===== src/rtl/arr_mult_pkg.sv =====
// Shared definitions for the sequential shift-add multiplier.
//   DEFAULT_INPUT_BIT_SIZE  : default operand width
//   DEFAULT_OUTPUT_BIT_SIZE : default product width (always twice the operand width)
//   mult_state_e            : controller state encoding (IDLE, BUSY, DONE)
package arr_mult_pkg;

    localparam int DEFAULT_INPUT_BIT_SIZE  = 32;
    localparam int DEFAULT_OUTPUT_BIT_SIZE = 2 * DEFAULT_INPUT_BIT_SIZE;

    typedef enum logic [1:0] {
        ST_IDLE = 2'd0,
        ST_BUSY = 2'd1,
        ST_DONE = 2'd2
    } mult_state_e;

endpackage


===== src/rtl/seq_mult_datapath.sv =====
// Shift-add datapath: operand registers, shifter, adder, accumulator and the
// registered product.
//   clk    : rising-edge clock
//   reset  : synchronous active-high reset, clears every register
//   load   : capture in_a/in_b and clear the accumulator (accepted start)
//   step   : perform one shift-add iteration
//   finish : qualifies the final step; the completed sum goes to out
//   in_a   : unsigned multiplicand
//   in_b   : unsigned multiplier
//   out    : registered product, held until the next completed operation
module seq_mult_datapath
    import arr_mult_pkg::*;
#(
    parameter int INPUT_BIT_SIZE  = DEFAULT_INPUT_BIT_SIZE,
    parameter int OUTPUT_BIT_SIZE = 2 * INPUT_BIT_SIZE
) (
    input  logic                       clk,
    input  logic                       reset,
    input  logic                       load,
    input  logic                       step,
    input  logic                       finish,
    input  logic [INPUT_BIT_SIZE-1:0]  in_a,
    input  logic [INPUT_BIT_SIZE-1:0]  in_b,
    output logic [OUTPUT_BIT_SIZE-1:0] out
);

    logic [OUTPUT_BIT_SIZE-1:0] mcand_r;
    logic [INPUT_BIT_SIZE-1:0]  mplier_r;
    logic [OUTPUT_BIT_SIZE-1:0] acc_r;
    logic [OUTPUT_BIT_SIZE-1:0] out_r;
    logic [OUTPUT_BIT_SIZE-1:0] addend_s;
    logic [OUTPUT_BIT_SIZE-1:0] sum_s;

    // Adder: accumulator plus the shifted multiplicand when the multiplier LSB is set.
    // Both are full product width, so the sum can never overflow.
    always_comb begin
        addend_s = {OUTPUT_BIT_SIZE{1'b0}};
        if (mplier_r[0]) begin
            addend_s = mcand_r;
        end else begin
            addend_s = {OUTPUT_BIT_SIZE{1'b0}};
        end
        sum_s = acc_r + addend_s;
    end

    // Operand and accumulator registers: load on start, shift-add on each step.
    always_ff @(posedge clk) begin
        if (reset) begin
            mcand_r  <= {OUTPUT_BIT_SIZE{1'b0}};
            mplier_r <= {INPUT_BIT_SIZE{1'b0}};
            acc_r    <= {OUTPUT_BIT_SIZE{1'b0}};
        end else if (load) begin
            mcand_r  <= {{(OUTPUT_BIT_SIZE-INPUT_BIT_SIZE){1'b0}}, in_a};
            mplier_r <= in_b;
            acc_r    <= {OUTPUT_BIT_SIZE{1'b0}};
        end else if (step) begin
            mcand_r  <= {mcand_r[OUTPUT_BIT_SIZE-2:0], 1'b0};
            mplier_r <= {1'b0, mplier_r[INPUT_BIT_SIZE-1:1]};
            acc_r    <= sum_s;
        end else begin
            mcand_r  <= mcand_r;
            mplier_r <= mplier_r;
            acc_r    <= acc_r;
        end
    end

    // Product register: takes the sum of the final step directly, so the
    // result appears on the same edge the controller enters DONE.
    always_ff @(posedge clk) begin
        if (reset) begin
            out_r <= {OUTPUT_BIT_SIZE{1'b0}};
        end else if (step && finish) begin
            out_r <= sum_s;
        end else begin
            out_r <= out_r;
        end
    end

    assign out = out_r;

endmodule


===== src/rtl/seq_multiplier.sv =====
// Sequential unsigned multiplier, one shift-add step per clock, fixed latency
// of INPUT_BIT_SIZE cycles from the accepted Start edge to Done.
//   Clk   : rising-edge clock
//   Reset : synchronous active-high reset, aborts any operation
//   Start : request; accepted in IDLE or DONE, ignored in BUSY
//   InA   : unsigned multiplicand, captured on an accepted Start
//   InB   : unsigned multiplier, captured on an accepted Start
//   Busy  : high while an operation is in progress
//   Done  : one-cycle pulse when Out carries a new product
//   Out   : registered product
module seq_multiplier
    import arr_mult_pkg::*;
#(
    parameter int INPUT_BIT_SIZE  = DEFAULT_INPUT_BIT_SIZE,
    parameter int OUTPUT_BIT_SIZE = 2 * INPUT_BIT_SIZE
) (
    input  logic                       Clk,
    input  logic                       Reset,
    input  logic                       Start,
    input  logic [INPUT_BIT_SIZE-1:0]  InA,
    input  logic [INPUT_BIT_SIZE-1:0]  InB,
    output logic                       Busy,
    output logic                       Done,
    output logic [OUTPUT_BIT_SIZE-1:0] Out
);

    // Wide enough to hold INPUT_BIT_SIZE, so the count never wraps mid-operation.
    localparam int CNT_W = $clog2(INPUT_BIT_SIZE + 1);

    mult_state_e      state_r;
    mult_state_e      state_next_s;
    logic [CNT_W-1:0] cnt_r;
    logic             accept_s;
    logic             step_s;
    logic             last_s;

    assign accept_s = Start && ((state_r == ST_IDLE) || (state_r == ST_DONE));
    assign step_s   = (state_r == ST_BUSY);
    assign last_s   = step_s && (cnt_r == CNT_W'(INPUT_BIT_SIZE - 1));

    // State register; Reset wins over everything, including a coincident Start.
    always_ff @(posedge Clk) begin
        if (Reset) begin
            state_r <= ST_IDLE;
        end else begin
            state_r <= state_next_s;
        end
    end

    // Next-state logic; DONE can restart directly for back-to-back operation.
    always_comb begin
        state_next_s = state_r;
        case (state_r)
            ST_IDLE: begin
                if (Start) begin
                    state_next_s = ST_BUSY;
                end else begin
                    state_next_s = ST_IDLE;
                end
            end
            ST_BUSY: begin
                if (last_s) begin
                    state_next_s = ST_DONE;
                end else begin
                    state_next_s = ST_BUSY;
                end
            end
            ST_DONE: begin
                if (Start) begin
                    state_next_s = ST_BUSY;
                end else begin
                    state_next_s = ST_IDLE;
                end
            end
            default: begin
                state_next_s = ST_IDLE;
            end
        endcase
    end

    // Output decode from the registered state.
    always_comb begin
        Busy = 1'b0;
        Done = 1'b0;
        case (state_r)
            ST_BUSY: begin
                Busy = 1'b1;
                Done = 1'b0;
            end
            ST_DONE: begin
                Busy = 1'b0;
                Done = 1'b1;
            end
            default: begin
                Busy = 1'b0;
                Done = 1'b0;
            end
        endcase
    end

    // Iteration counter: cleared on accept, advanced once per BUSY step.
    always_ff @(posedge Clk) begin
        if (Reset) begin
            cnt_r <= {CNT_W{1'b0}};
        end else if (accept_s) begin
            cnt_r <= {CNT_W{1'b0}};
        end else if (step_s) begin
            cnt_r <= cnt_r + CNT_W'(1'b1);
        end else begin
            cnt_r <= cnt_r;
        end
    end

    seq_mult_datapath #(
        .INPUT_BIT_SIZE  (INPUT_BIT_SIZE),
        .OUTPUT_BIT_SIZE (OUTPUT_BIT_SIZE)
    ) u_datapath (
        .clk    (Clk),
        .reset  (Reset),
        .load   (accept_s),
        .step   (step_s),
        .finish (last_s),
        .in_a   (InA),
        .in_b   (InB),
        .out    (Out)
    );

endmodule


===== config.mk =====
export PLATFORM = asap7
export DESIGN_NAME = seq_multiplier
export DESIGN_NICKNAME = d
export VERILOG_FILES = /design/src/rtl/arr_mult_pkg.sv /design/src/rtl/seq_mult_datapath.sv /design/src/rtl/seq_multiplier.sv
export SDC_FILE = /design/constraint.sdc
export NUM_CORES = 1
export LEC_CHECK = 0
export ABC_AREA = 0
export ABC_CLOCK_PERIOD_IN_PS = 1145
export BUFFER_PORTS_ARGS = -buffer_cell BUFx3_ASAP7_75t_R
export CORE_MARGIN = 1
export CORE_UTILIZATION = 65
export CORNER = TC
export CTS_CLUSTER_SIZE = 14
export DETAILED_ROUTE_END_ITERATION = 10
export GPL_TIMING_DRIVEN = 0
export PLACE_DENSITY = 0.87
export SETUP_SLACK_MARGIN = 50.0
export SLEW_MARGIN = 25
export SYNTH_ARGS = -nofsm -noshare
export SYNTH_HDL_FRONTEND = slang
export SYNTH_SLANG_ARGS = --single-unit

===== constraint.sdc =====
# times in ps, capacitances in fF
create_clock -name Clk -period 1145 [get_ports Clk]
set_clock_uncertainty 15 [all_clocks]
set_input_delay 286.25 -clock Clk [delete_from_list [all_inputs] [get_ports Clk]]
set_output_delay 286.25 -clock Clk [all_outputs]
set_load 2 [all_outputs]

# Word-level counts from Yosys, hierarchy flattened
# Cells that the tools add are included.
[word_totals]
output_inout_bits = 66
wordCells = 30
register_bits = 232
[classes]
addsub = 2
reduce_logical = 8
n_eq_ne = 3
mux = 10
[op_table]
columns = ["operator", "n"]
rows = [
  ["$mux W32", 4],
  ["$add A64 B64 Y64", 1],
  ["$mux W64", 1],
  ["$add A6 B1 Y6 const B", 1],
  ["$eq A6 B5 Y1 const B", 1],
  ["$pmux W2 S2", 1],
  ["$reduce_or A2 Y1", 2],
  ["$logic_and A1 B1 Y1", 3],
  ["$mux W1", 3],
  ["$eq A2 B1 Y1 const B", 1],
  ["$eq A2 B2 Y1 const B", 1],
  ["$logic_not A2 Y1", 1],
  ["$mux W2", 1],
  ["$reduce_bool A2 Y1", 1],
  ["$logic_or A1 B1 Y1", 1],
]

# Depth between registers and ports, before layout
# Gate-level depths: netlist of the first run.
[depth]
ltp_word = 4
mapped_depth = 18

# By module
# From an unflattened synthesis of the first run, not the netlist that was laid out.
[hier_totals]
cells_unflattened = 2533
hier_area_um2 = 298.117
[modules_own_cells]
columns = ["mod", "n_inst", "cells_each", "area_per_inst_um2", "seq_area_each_um2"]
rows = [
  ["seq_mult_datapath", 1, 2494, 292.941, 65.318],
  ["seq_multiplier", 1, 39, 5.176, 2.333],
]

# Worst setup path before layout of the first run
# OpenSTA, ideal clock, no wires.
[synth_timing]
kind = "register to register"
start = "reg u_datapath.mplier_r[0]"
end = "reg u_datapath.out_r[34], in the netlist u_datapath.out[34]"
period_less_slack_ps = 600.8
arrival_time_ps = 565.4
path_buffers = 7
setup_slack_ps = 544.2
path_stages_with_launch = 19
cell_sequence = "DFFHQNx1 BUFx6f BUFx12f BUFx6f BUFx3 BUFx4f BUFx3 BUFx3 OR2x2 FAx1 OA211x2 OR4x1 AO31x2 AO21x1 AO21x1 AND2x2 AO21x1 XOR2x2 AO22x1"
[synth_between]
elab_chain_cells = 2
[synth_rtl]
columns = ["item", "line", "text"]
rows = [
  ["start: declaration", "seq_mult_datapath.sv:28", "logic [INPUT_BIT_SIZE-1:0] mplier_r;"],
  ["start signal: assignment", "seq_mult_datapath.sv:50", "mplier_r <= {INPUT_BIT_SIZE{1'b0}};"],
  ["start signal: assignment", "seq_mult_datapath.sv:54", "mplier_r <= in_b;"],
  ["start signal: assignment", "seq_mult_datapath.sv:58", "mplier_r <= {1'b0, mplier_r[INPUT_BIT_SIZE-1:1]};"],
  ["$mux W64", "seq_mult_datapath.sv:38", "if (mplier_r[0]) begin"],
  ["$add A64 B64 Y64", "seq_mult_datapath.sv:43", "sum_s = acc_r + addend_s;"],
  ["end signal: assignment", "seq_mult_datapath.sv:71", "out_r <= {OUTPUT_BIT_SIZE{1'b0}};"],
  ["end signal: assignment", "seq_mult_datapath.sv:73", "out_r <= sum_s;"],
  ["end signal: assignment", "seq_mult_datapath.sv:75", "out_r <= out_r;"],
  ["end: declaration", "seq_mult_datapath.sv:30", "logic [OUTPUT_BIT_SIZE-1:0] out_r;"],
]
# Every way passes these cells.
# A chain may end at the register's enable or synchronous reset.

# Worst setup path in the final report of the first run
[layout_timing]
start = "reg state_r[0]"
end = "out Busy"
[layout_between]
elab_chain_cells = 2
[layout_rtl]
columns = ["item", "line", "text"]
rows = [
  ["start: declaration", "seq_multiplier.sv:30", "mult_state_e state_r;"],
  ["start signal: assignment", "seq_multiplier.sv:46", "state_r <= state_next_s;"],
  ["$eq A2 B1 Y1", "seq_multiplier.sv:85", "case (state_r)"],
  ["$mux W1", "seq_multiplier.sv:85", ""],
  ["end: declaration", "seq_multiplier.sv:22", "output logic Busy,"],
]
# Every way passes these cells.

==> results of run 1 <==
-- power by group through the flow --
stage | Clock (µW) | Sequential, µW | Combinational, µW
6_report | 205 | 263 | 126
5_1_grt | 213 | 263 | 129
4_1_cts | 205 | 263 | 123
3_5_place_dp | 0 | 270 | 123
3_3_place_gp | 0 | 270 | 121
2_1_floorplan | 0 | 269 | 98.6
-- metal layers --
| layer | vias up | routed length (µm) |
|---|---|---|
| M7 | - | 9 |
| M6 | 2 | 18 |
| M4 | 383 | 1130 |
| M3 | 2146 | 3620 |
| M1 | 7963 | - |
| M2 | 11668 | 2190 |
| M5 | 19 | 464 |
-- through the flow --
step           hold slack (ps)  area, µm²  power [µW]  setup WS [ps]  util (%)
2_1_floorplan             35.7        265         368            544         -
3_3_place_gp              36.6        281         391            461      69.8
3_5_place_dp              37.5        281         393            456      69.8
4_1_cts                   37.6        288         591            441      71.6
5_1_grt                   39.0        288         605            420      71.6
6_report                  37.5        288         593            426      71.6
-- path summary, 6_finish.rpt --
path                                                          start                                  end  cells past startpoint
worst max register to register  u_datapath.mplier_r[0]$_SDFFE_PP0P_      u_datapath.out[34]$_SDFFE_PP0P_                     18
worst max-delay path                          state_r[0]$_SDFF_PP0_                                 Busy                      6
worst min register to register  u_datapath.mplier_r[2]$_SDFFE_PP0P_  u_datapath.mplier_r[2]$_SDFFE_PP0P_                      1
worst min-delay path            u_datapath.mplier_r[2]$_SDFFE_PP0P_  u_datapath.mplier_r[2]$_SDFFE_PP0P_                      1
-- final cells by class --
class                      instances  share of cell area (%)
buffer                           185                    5.08
clock buffer                      46                    2.47
clock inverter                     1                  0.0253
inverter                         241                    3.66
multi-input combinational       1543                    59.8
sequential                       232                    23.5
tap                              148                    1.50
timing repair buffer             131                    3.98
-- worst reg2reg max path, stage delays in order (launching register included) --
cell and delay [ps]:
DFFHQNx1 54, BUFx6f 25, BUFx12f 31, BUFx6f 30, BUFx3 38, BUFx4f 40, BUFx3 42, BUFx3 43
OR2x2 33, FAx1 32, OA211x2 47, OR4x1 45, AO31x2 26, AO21x1 35, AO21x1 39, AND2x2 28
AO21x1 26, XOR2x2 37, AO22x1 22
-- cell usage after synthesis --
| library cell | count | area share, % |
|---|---|---|
| INVx1 | 241 | 4.0 |
| DFFHQNx1 | 232 | 26 |
| AND2x2 | 185 | 6.1 |
| AO21x1 | 169 | 5.6 |
| BUFx2 | 166 | 4.6 |
| NOR2x1 | 128 | 4.2 |
| NAND2x1 | 97 | 3.2 |
| AOI21x1 | 91 | 4.0 |
| XOR2x2 | 86 | 5.2 |
| AO32x1 | 85 | 3.7 |
| XNOR2x2 | 84 | 5.1 |
| OA211x2 | 78 | 3.4 |
| OR3x1 | 75 | 2.5 |
| AO221x1 | 72 | 4.0 |
| OA21x2 | 68 | 2.6 |
| AND3x1 | 67 | 2.2 |
| AND4x1 | 50 | 1.9 |
| OR2x2 | 44 | 1.5 |
| MAJx2 | 31 | 1.5 |
| AO31x2 | 27 | 2.4 |
| OAI22x1 | 27 | 1.5 |
| OAI21x1 | 24 | 1.1 |
| AO22x1 | 13 | 0.64 |
| NOR3x1 | 9 | 0.54 |
| AOI211x1 | 8 | 0.53 |
| BUFx3 | 8 | 0.26 |
| OA31x2 | 6 | 0.49 |
| BUFx4f | 4 | 0.18 |
| BUFx6f | 4 | 0.22 |
| BUFx12f | 3 | 0.30 |
| XNOR2x1 | 3 | 0.20 |
| AO22x2 | 2 | 0.11 |
| AOI221x1 | 2 | 0.15 |
| OA22x2 | 2 | 0.11 |
| OR4x1 | 2 | 0.077 |
| AO211x2 | 1 | 0.088 |
| AO221x2 | 1 | 0.060 |
| AO222x2 | 1 | 0.066 |
| AO32x2 | 1 | 0.049 |
| FAx1 | 1 | 0.077 |
| NAND3x1 | 1 | 0.060 |
| NOR2x2 | 1 | 0.055 |
| OR5x1 | 1 | 0.044 |
-- flip-flops by register name, summed over array words and instances, names as in the netlist --
register	count
u_datapath.acc_r	64
u_datapath.mcand_r	64
u_datapath.out	64
u_datapath.mplier_r	32
cnt_r	6
state_r	2
-- logic make-up (layout without fill, tap and decap cells) --
family          after synthesis  in the layout
simple gates                660            660
fa+ha+maj                    32             32
xor+xnor                    173            173
flops                       232            232
buf+inv                     426            604
compound gates              678            678
==> run summary, run 1 <==
Status -> completed
Final worst path period share -> 62.8%
Switching share of power -> 28.6%
Top delay family on crit path -> buffers and inverters
Die area -> 493 µm²
GRT Util Overall -> 17.8%
Die Y -> 22.2 µm
RSZ-0062 raised after global routing -> no
Sequential fraction of design power -> 44.3%
Post-synthesis cell type count -> 43
Max-Cap Viols -> 0
M3 Resource Use GR -> 37.1%
Crit path largest cell delay -> 69 ps
Die X -> 22.2 µm
Max rail drop VDD -> 1190 µV
Mean Syn Cell Area -> 0.120 µm²
Critical path capture point type -> output port
Critical path's slowest cell -> DFFHQNx1
Vias -> 22181
Max-slew headroom -> 70.3%
CP Data Required Time -> 844 ps
Clock sinks -> 232
Yosys warnings -> 1
Starting Density -> 65.9%
Worst Path Buf+Inv -> 5
Final setup TNS -> 0 ps
Logic pwr share -> 21.2%
Adder-cell share of the synthesized area -> 1.61%
Detailed Routing Iterations Pass 1 -> 4
Final WL -> 7.43 mm
First-pass GRT wire length -> 10.8 mm
CTS tree -> built
CP startpoint kind -> register
Syn nets -> 2269
Commonest non-fill, non-tap cell in the layout -> INVx1
# hold bufs at CTS -> 0
Global-route M4 utilization -> 4.96%
Clk slew on worst S/H paths -> 17 ps
Simple-gate area share of the yosys netlist -> 22.4%
R2R Setup Slk -> 436 ps
H-tree depth -> 1
Most Used Layer, Global Route -> M2
Synthesized area -> 265 µm²
Via density -> 8.78
Postcts setup bufs -> 0
DR WL/cell -> 2.94 µm
M2 usage -> 37.6%
Antenna viol nets, final -> 0
Crit-path cells -> INVx1, NAND2x1, INVx1, BUFx2, BUFx2, BUFx3
Rows -> 74
Largest family of logic cells by synthesized area -> compound AO/OA/AOI/OAI gates
Multi-input logic area -> 172 µm²
Slew Limit Fails -> 0
Critical-path maximum fanout -> 10
Port bufs -> 131
Post-cts sizing count -> 0
Gp weighted congestion -> 0.682
Sw power -> 170 µW
Placed Instances -> 2480
XOR/XNOR share of the synthesized area -> 10.5%
Setup Crit Path Kind -> register to output port
Leak Pwr -> 0.293 µW
Pwr Density -> 2060 nW/µm²
CTS root buf -> BUFx4
Clock share of power -> 34.6%
Initial DRC count -> 713
# fillers -> 2118
Hold Violations, Final -> 0
Worst slew pin tran -> 95.1 ps
I/O pin count -> 133
Post-synthesis register bit count -> 232
Minimum clock period -> 719 ps
Vias in the first global route -> 19667
Share of post-route cells with drive strength above 1 -> 41.2%
Placed wire-length estimate -> 5.76 mm
DRC Markers -> 0
Sequential share of the synthesized area -> 25.5%
Fin cells -> 2527
Critical path data arrival time -> 418 ps
Commonest non-fill, non-tap cells in the layout -> INVx1 (241), DFFHQNx1 (232), AND2x2 (185)
Area growth from synthesis to layout -> 8.66%
Hold Crit Class -> register to register
Worst-skew pair later-pin latency -> 108 ps
Clk buf depth -> 3
Register area -> 67.7 µm²
Final setup violation count -> 0
Int Power -> 423 µW
Core Box Area -> 402 µm²
CTS buffer count -> 28
Inserted Diodes -> 0
Mapped Cells -> 2201
Fmax -> 1390 MHz
Final net count -> 2430
Global route overflow -> 0
Compound-Gate Fraction of Synth Area -> 30.5%
Pin count of the biggest net entering global routing -> 15
No activity file was read; power rests on OpenSTA's default activity.
==> run 2, diff against run 1 <==
ABC_CLOCK_PERIOD_IN_PS = 620   (was 1145)
CORE_UTILIZATION = 56   (was 65)
PLACE_DENSITY = 0.79   (was 0.87)
clock period = 620 ps   (was 1145 ps; I/O delays follow)
==> run 2 against run 1 <==
Compared with the run above: sequential cell count is the same; via count grew 0.30%; worst hold slack lost 0.073 ps; sequential power grew 85%; clock-buffer cell count shrank 25; first-iteration DRC count grew 3.4%; wire length grew 3.8%; die area grew 15%; non-clock buffer count grew 16; register-to-register slack lost 380 ps; critical path depth grew 7; final cell count grew 0.12%; largest power group unchanged.
==> run summary, run 2 (synthesis results as in run 1) <==
Status -> completed
Max rail drop VDD -> 3450 µV (+190%)
Placed wire-length estimate -> 5.94 mm (+3.2%)
Global route overflow -> 0 (unchanged)
Sequential fraction of design power -> 43.8% (-0.5 points)
Final setup TNS -> 0 ps (unchanged)
Gp weighted congestion -> 0.688 (+0.92%)
PnR worst setup slack -> 56.4 ps (-369 ps)
CTS buffer count -> 20 (-29%)
Final worst path period share -> 90.9%
CP startpoint kind -> register
Hold Crit Class -> register to register
Final net count -> 2438 (+0.33%)
WHS -> 37.4 ps (-0.0728 ps)
Sw power -> 323 µW (+91%)
Pin count of the biggest net entering global routing -> 15 (unchanged)
Commonest non-fill, non-tap cells in the layout -> INVx1 (241), DFFHQNx1 (232), AND2x2 (185)
Clock sinks -> 232 (unchanged)
Final setup violation count -> 0 (unchanged)
Clk slew on worst S/H paths -> 14 ps (-3 ps)
RSZ-0062 raised after global routing -> no
Int Power -> 789 µW (+86%)
Most Used Layer, Global Route -> M2
Area growth from synthesis to layout -> 9.37%
DR WL/cell -> 3.05 µm (+3.7%)
I/O pin count -> 133 (unchanged)
Die X -> 23.8 µm (+7.0%)
Clock share of power -> 34.6% (about the same)
Starting Density -> 56.6% (-9.3 points)
Hold Violations, Final -> 0 (unchanged)
Slew Limit Fails -> 0 (unchanged)
Core Box Area -> 469 µm² (+17%)
Antenna viol nets, final -> 0 (unchanged)
Commonest non-fill, non-tap cell in the layout -> INVx1
Die Y -> 23.8 µm (+7.0%)
Critical-path maximum fanout -> 10 (unchanged)
CTS root buf -> BUFx8
# hold bufs at CTS -> 0 (unchanged)
Clk buf depth -> 3 (unchanged)
Vias in the first global route -> 19667 (unchanged)
# fillers -> 2500 (+18%)
Final WL -> 7.71 mm (+3.8%)
M2 usage -> 34.4% (-3.3 points)
Rows -> 80 (+8.1%)
Minimum clock period -> 564 ps
DRC Markers -> 0 (unchanged)
Fmax -> 1770 MHz
Logic pwr share -> 21.6% (+0.4 points)
CP Data Required Time -> 679 ps (-165 ps)
Via density -> 8.79 (+0.18%)
Max-slew headroom -> 69.1% (-1.2 points)
Share of post-route cells with drive strength above 1 -> 41.3% (about the same)
Inserted Diodes -> 0 (unchanged)
First-pass GRT wire length -> 11.1 mm (+2.5%)
M3 Resource Use GR -> 32.4% (-4.7 points)
Worst-skew pair later-pin latency -> 93 ps (-15 ps)
Switching share of power -> 29.1% (+0.49 points)
Leak Pwr -> 0.298 µW (+1.8%)
Max-Cap Viols -> 0 (unchanged)
Multi-input logic area -> 172 µm² (about the same)
Global-route M4 utilization -> 5.28% (+0.32 points)
H-tree depth -> 1 (unchanged)
GRT Util Overall -> 15.8% (-2.0 points)
Setup Crit Path Kind -> register to register
Vias -> 22247 (+0.30%)
Die area -> 565 µm² (+15%)
Critical path capture point type -> register
Worst slew pin tran -> 99.0 ps (+3.90 ps)
Register area -> 67.7 µm² (unchanged)
Initial DRC count -> 737 (+3.4%)
CTS tree -> built
Pwr Density -> 3840 nW/µm² (+86%)
Detailed Routing Iterations Pass 1 -> 4 (unchanged)
Port bufs -> 131 (unchanged)
Critical path data arrival time -> 623 ps (+205 ps)
Place WS -> -25.1 ps (-481 ps)
Final core utilization -> 61.9% (-9.7 points)
-- run 2: changes by cell type in the layout (fill, tap and decap cells not counted), sizes merged --
cell / before / now
BUF: 362 / 353
-- run 2: power by group through the flow --
stage	registers [µW]	clock network [µW]	logic [µW]
final	487	385	240
after global routing	488	398	246
after CTS	487	385	234
after detailed placement	499	0	230
after global placement	499	0	227
after floorplan	497	0	183
-- run 2: path summary, 6_finish.rpt --
kind,cells past startpoint,slack (ps),end,from
worst max-delay path,13,56,u_datapath.out[35]$_SDFFE_PP0P_,u_datapath.mplier_r[0]$_SDFFE_PP0P_
worst min-delay path,1,37,u_datapath.mplier_r[6]$_SDFFE_PP0P_,u_datapath.mplier_r[6]$_SDFFE_PP0P_
worst max register to register,13,56,u_datapath.out[35]$_SDFFE_PP0P_,u_datapath.mplier_r[0]$_SDFFE_PP0P_
worst min register to register,1,37,u_datapath.mplier_r[6]$_SDFFE_PP0P_,u_datapath.mplier_r[6]$_SDFFE_PP0P_
-- run 2: cell type report --
type,count,area share [%]
multi-input combinational,1543,59.5
timing repair buffer,147,4.43
clock buffer,21,2.17
sequential,232,23.3
clock inverter,1,0.0352
inverter,241,3.63
buffer,185,5.32
tap,160,1.61
-- run 2: worst max-delay path, stage by stage (launching register included) --
cell      delay [ps]
DFFHQNx1          53
BUFx6f            21
BUFx3             28
BUFx12f           27
BUFx2             46
OAI22x1           34
AO21x1            27
AO32x1            46
AO32x1            49
AO221x1           53
AO21x1            43
AO21x1            31
XOR2x2            40
AO21x1            20
-- run 2: timing repair --
item / CTS / global route
setup buffers: 7 / 9
pin swaps: 9 / 9
gates resized for setup: 9 / 2
endpoints found under the setup margin: 52 / 35
-- run 2: through the flow --
step / total power, µW / instances / instance area, µm²
2_1_floorplan: 681 / 2201 / 266
3_3_place_gp: 726 / 2492 / 282
3_5_place_dp: 729 / 2492 / 282
4_1_cts: 1110 / 2521 / 289
5_1_grt: 1130 / 2530 / 290
6_report: 1110 / 2530 / 290
-- run 2: metal layers --
layer / up-vias / wire (µm) / part of all wire (%)
M1: 7964 / - / -
M2: 11929 / 2460 / 32
M3: 2015 / 3690 / 48
M4: 321 / 1150 / 15
M5: 10 / 383 / 5.0
M6: 8 / 14 / 0.18
M7: - / 15 / 0.19
==> run 3, diff against run 2 <==
ABC_CLOCK_PERIOD_IN_PS = 640   (was 620)
CORE_UTILIZATION = 62   (was 56)
PLACE_DENSITY = 0.87   (was 0.79)
clock period = 640 ps   (was 620 ps; I/O delays follow)
==> run 3 against run 2 <==
Compared with the run above: sequential power decreased by 3%; via count decreased by 0.34%; wire length decreased by 2.7%; largest cell class unchanged; clock-buffer cell count increased by 28; critical path depth increased by 5; die area decreased by 8.9%; critical endpoint is now u_datapath.acc_r[56]$_SDFFE_PP0P_; global-route usage increased by 1.3 points; maximum frequency decreased by 1.8%; core utilization increased by 6.9 points; register-to-register slack improved by 9.6 ps; final cell count increased by 0.83%; clock power increased by 1%.
==> run summary, run 3 (synthesis results as in run 1) <==
I/O pin count -> 133 (unchanged)
Hold Violations, Final -> 0 (unchanged)
Final WL -> 7.51 mm (-2.7%)
Die area -> 514 µm² (-8.9%)
Crit-path cells -> BUFx6f, BUFx12f, BUFx12f, BUFx12f, BUFx12f, BUFx12f, BUFx12f, OR2x2, FAx1, OA211x2, OR4x1, AND3x1, OA211x2, OA211x2, OR3x1, XNOR2x1, OA21x2, NOR2x1
Pin count of the biggest net entering global routing -> 15 (unchanged)
Final worst path period share -> 89.7% (-1.2 points)
Gp weighted congestion -> 0.707 (+2.6%)
Pwr Density -> 3750 nW/µm² (-2.3%)
Max rail drop VDD -> 2050 µV (-40%)
DRC Markers -> 0 (unchanged)
Wl on M2 -> 2.25 mm (-8.5%)
Fin cells -> 2551 (+0.83%)
Area growth from synthesis to layout -> 9.72%
CTS root buf -> BUFx4
Via density -> 8.69 (-1.2%)
Vias -> 22172 (-0.34%)
Fmax -> 1740 MHz (-1.8%)
Placed wire-length estimate -> 5.76 mm (-3.1%)
Commonest non-fill, non-tap cells in the layout -> INVx1 (241), DFFHQNx1 (232), AND2x2 (185)
# hold bufs at CTS -> 0 (unchanged)
RSZ-0062 raised after global routing -> no
Port bufs -> 131 (unchanged)
H-tree depth -> 1 (unchanged)
Max-slew headroom -> 67.8% (-1.3 points)
CP Data Required Time -> 714 ps (+35 ps)
Vias in the first global route -> 19601 (-0.34%)
Detailed Routing Iterations Pass 1 -> 4 (unchanged)
CP startpoint kind -> register
Clk slew on worst S/H paths -> 17 ps (+3 ps)
Most used cell, CP -> BUFx12f
Minimum clock period -> 574 ps (+10.4 ps)
Worst-skew pair later-pin latency -> 111 ps (+18 ps)
First-pass GRT wire length -> 11.0 mm (-0.98%)
Reg2Reg Depth -> 18 (+5)
Hold_sp -> u_datapath.mplier_r[24]$_SDFFE_PP0P_
M4 wire len -> 1.26 mm (+8.8%)
Critical path data arrival time -> 648 ps (+25 ps)
Max-Cap Viols -> 0 (unchanged)
Worst Hold Depth -> 1 (unchanged)
Inserted Diodes -> 0 (unchanged)
Final setup TNS -> 0 ps (unchanged)
Critical path's slowest cell -> DFFHQNx1
Setup Crit Path Kind -> register to register
GRT Util Overall -> 17.1% (+1.3 points)
Share of post-route cells with drive strength above 1 -> 42.0% (+0.71 points)
Status -> completed
Die X -> 22.7 µm (-4.5%)
Clk buf depth -> 3 (unchanged)
Crit Reg-Reg Endpoint -> u_datapath.acc_r[56]$_SDFFE_PP0P_
Clock sinks -> 232 (unchanged)
Die Y -> 22.7 µm (-4.5%)
Critical-path maximum fanout -> 10 (unchanged)
Leak Pwr -> 0.298 µW (about the same)
M3 WL post-DR -> 3.61 mm (-2.1%)
Commonest non-fill, non-tap cell in the layout -> INVx1
# fillers -> 2116 (-15%)
Worst slew pin tran -> 103 ps (+4.01 ps)
Final setup violation count -> 0 (unchanged)
Rows -> 76 (-5.0%)
Final net count -> 2444 (+0.25%)
Hold Crit Class -> register to register
Core Box Area -> 423 µm² (-9.7%)
Starting Density -> 62.7% (+6.1 points)
Critical path capture point type -> register
Slew Limit Fails -> 0 (unchanged)
R2R Setup Slk -> 66 ps (+10 ps)
Worst Hold End -> u_datapath.mplier_r[24]$_SDFFE_PP0P_
Crit path largest cell delay -> 55 ps (+2 ps)
CTS tree -> built
Global route overflow -> 0 (unchanged)
Initial DRC count -> 619 (-16%)
Antenna viol nets, final -> 0 (unchanged)
Placed Instances -> 2484 (-0.32%)
R2R Path Start -> u_datapath.mplier_r[0]$_SDFFE_PP0P_
DR WL/cell -> 2.94 µm (-3.5%)
CTS buffer count -> 29 (+45%)
[run 3: area by class of cell]
| class | instances | area [µm²] | area share (%) |
|---|---|---|---|
| multi-input cells | 1543 | 172 | 59.3 |
| repair buffers | 144 | 12.6 | 4.33 |
| flip-flops and latches | 232 | 67.7 | 23.2 |
| clock buffers | 49 | 7.46 | 2.57 |
| plain buffers | 185 | 15.4 | 5.30 |
| well taps | 152 | 4.43 | 1.52 |
| clock inverters | 5 | 0.365 | 0.125 |
| inverters | 241 | 10.5 | 3.62 |
[run 3: timing repair]
action	4_1_cts	5_1_grt
resized for setup	14	1
setup endpoints to repair	52	36
setup buffers	6	7
pin swaps	15	12
[run 3: worst max-delay path: cells and delay by family, from the launching register on]
family | cells | cell delay (ps)
simple gates | 5 | 144
compound gates | 4 | 143
buf+inv | 7 | 125
flops | 1 | 55
fa+ha+maj | 1 | 30
xor+xnor | 1 | 29
[run 3: power breakdown]
part           switching (µW)  internal (µW)  total [µW]
combinational             134           96.5         231
clock                     170            220         390
sequential               13.7            456         470
[run 3: how the worst max path moves through the flow]
| stage | startpoint | to | slack, ps | depth (start not counted) |
|---|---|---|---|---|
| final | u_datapath.mplier_r[0]$_SDFFE_PP0P_ | u_datapath.acc_r[56]$_SDFFE_PP0P_ | 66 | 18 |
| after CTS | u_datapath.mplier_r[0]$_SDFFE_PP0P_ | u_datapath.out[52]$_SDFFE_PP0P_ | 55 | 18 |
| after global routing | state_r[0]$_SDFF_PP0_ | Busy | 56 | 6 |
| after floorplan | u_datapath.mplier_r[0]$_SDFFE_PP0P_ | u_datapath.out[34]$_SDFFE_PP0P_ | 54 | 18 |
| after global placement | u_datapath.mplier_r[0]$_SDFFE_PP0P_ | u_datapath.acc_r[42]$_SDFFE_PP0P_ | -26 | 18 |
| after detailed placement | u_datapath.mplier_r[0]$_SDFFE_PP0P_ | u_datapath.acc_r[42]$_SDFFE_PP0P_ | -37 | 18 |
[run 3: stage by stage]
| stage | power [µW] | cell area [µm²] | setup slack, ps | hold slack [ps] | util [%] |
|---|---|---|---|---|---|
| floorplan | 658 | 265 | 54.0 | 35.7 | - |
| global placement | 700 | 281 | -25.9 | 36.6 | 66.4 |
| detailed placement | 704 | 281 | -36.7 | 37.5 | 66.4 |
| CTS | 1080 | 290 | 54.8 | 37.9 | 68.6 |
| global route | 1110 | 291 | 56.1 | 39.0 | 68.7 |
| finish | 1090 | 291 | 65.9 | 37.6 | 68.7 |
[run 3: layer usage]
metal | part of all wire [%] | up-vias | track usage (%)
M4 | 17 | 338 | 6.20
M6 | 0.080 | 5 | 0
M3 | 48 | 2142 | 35.4
M5 | 5.0 | 17 | 5.09
M1 | - | 7998 | -
M7 | 0.19 | - | 0.187
M2 | 30 | 11672 | 36.7
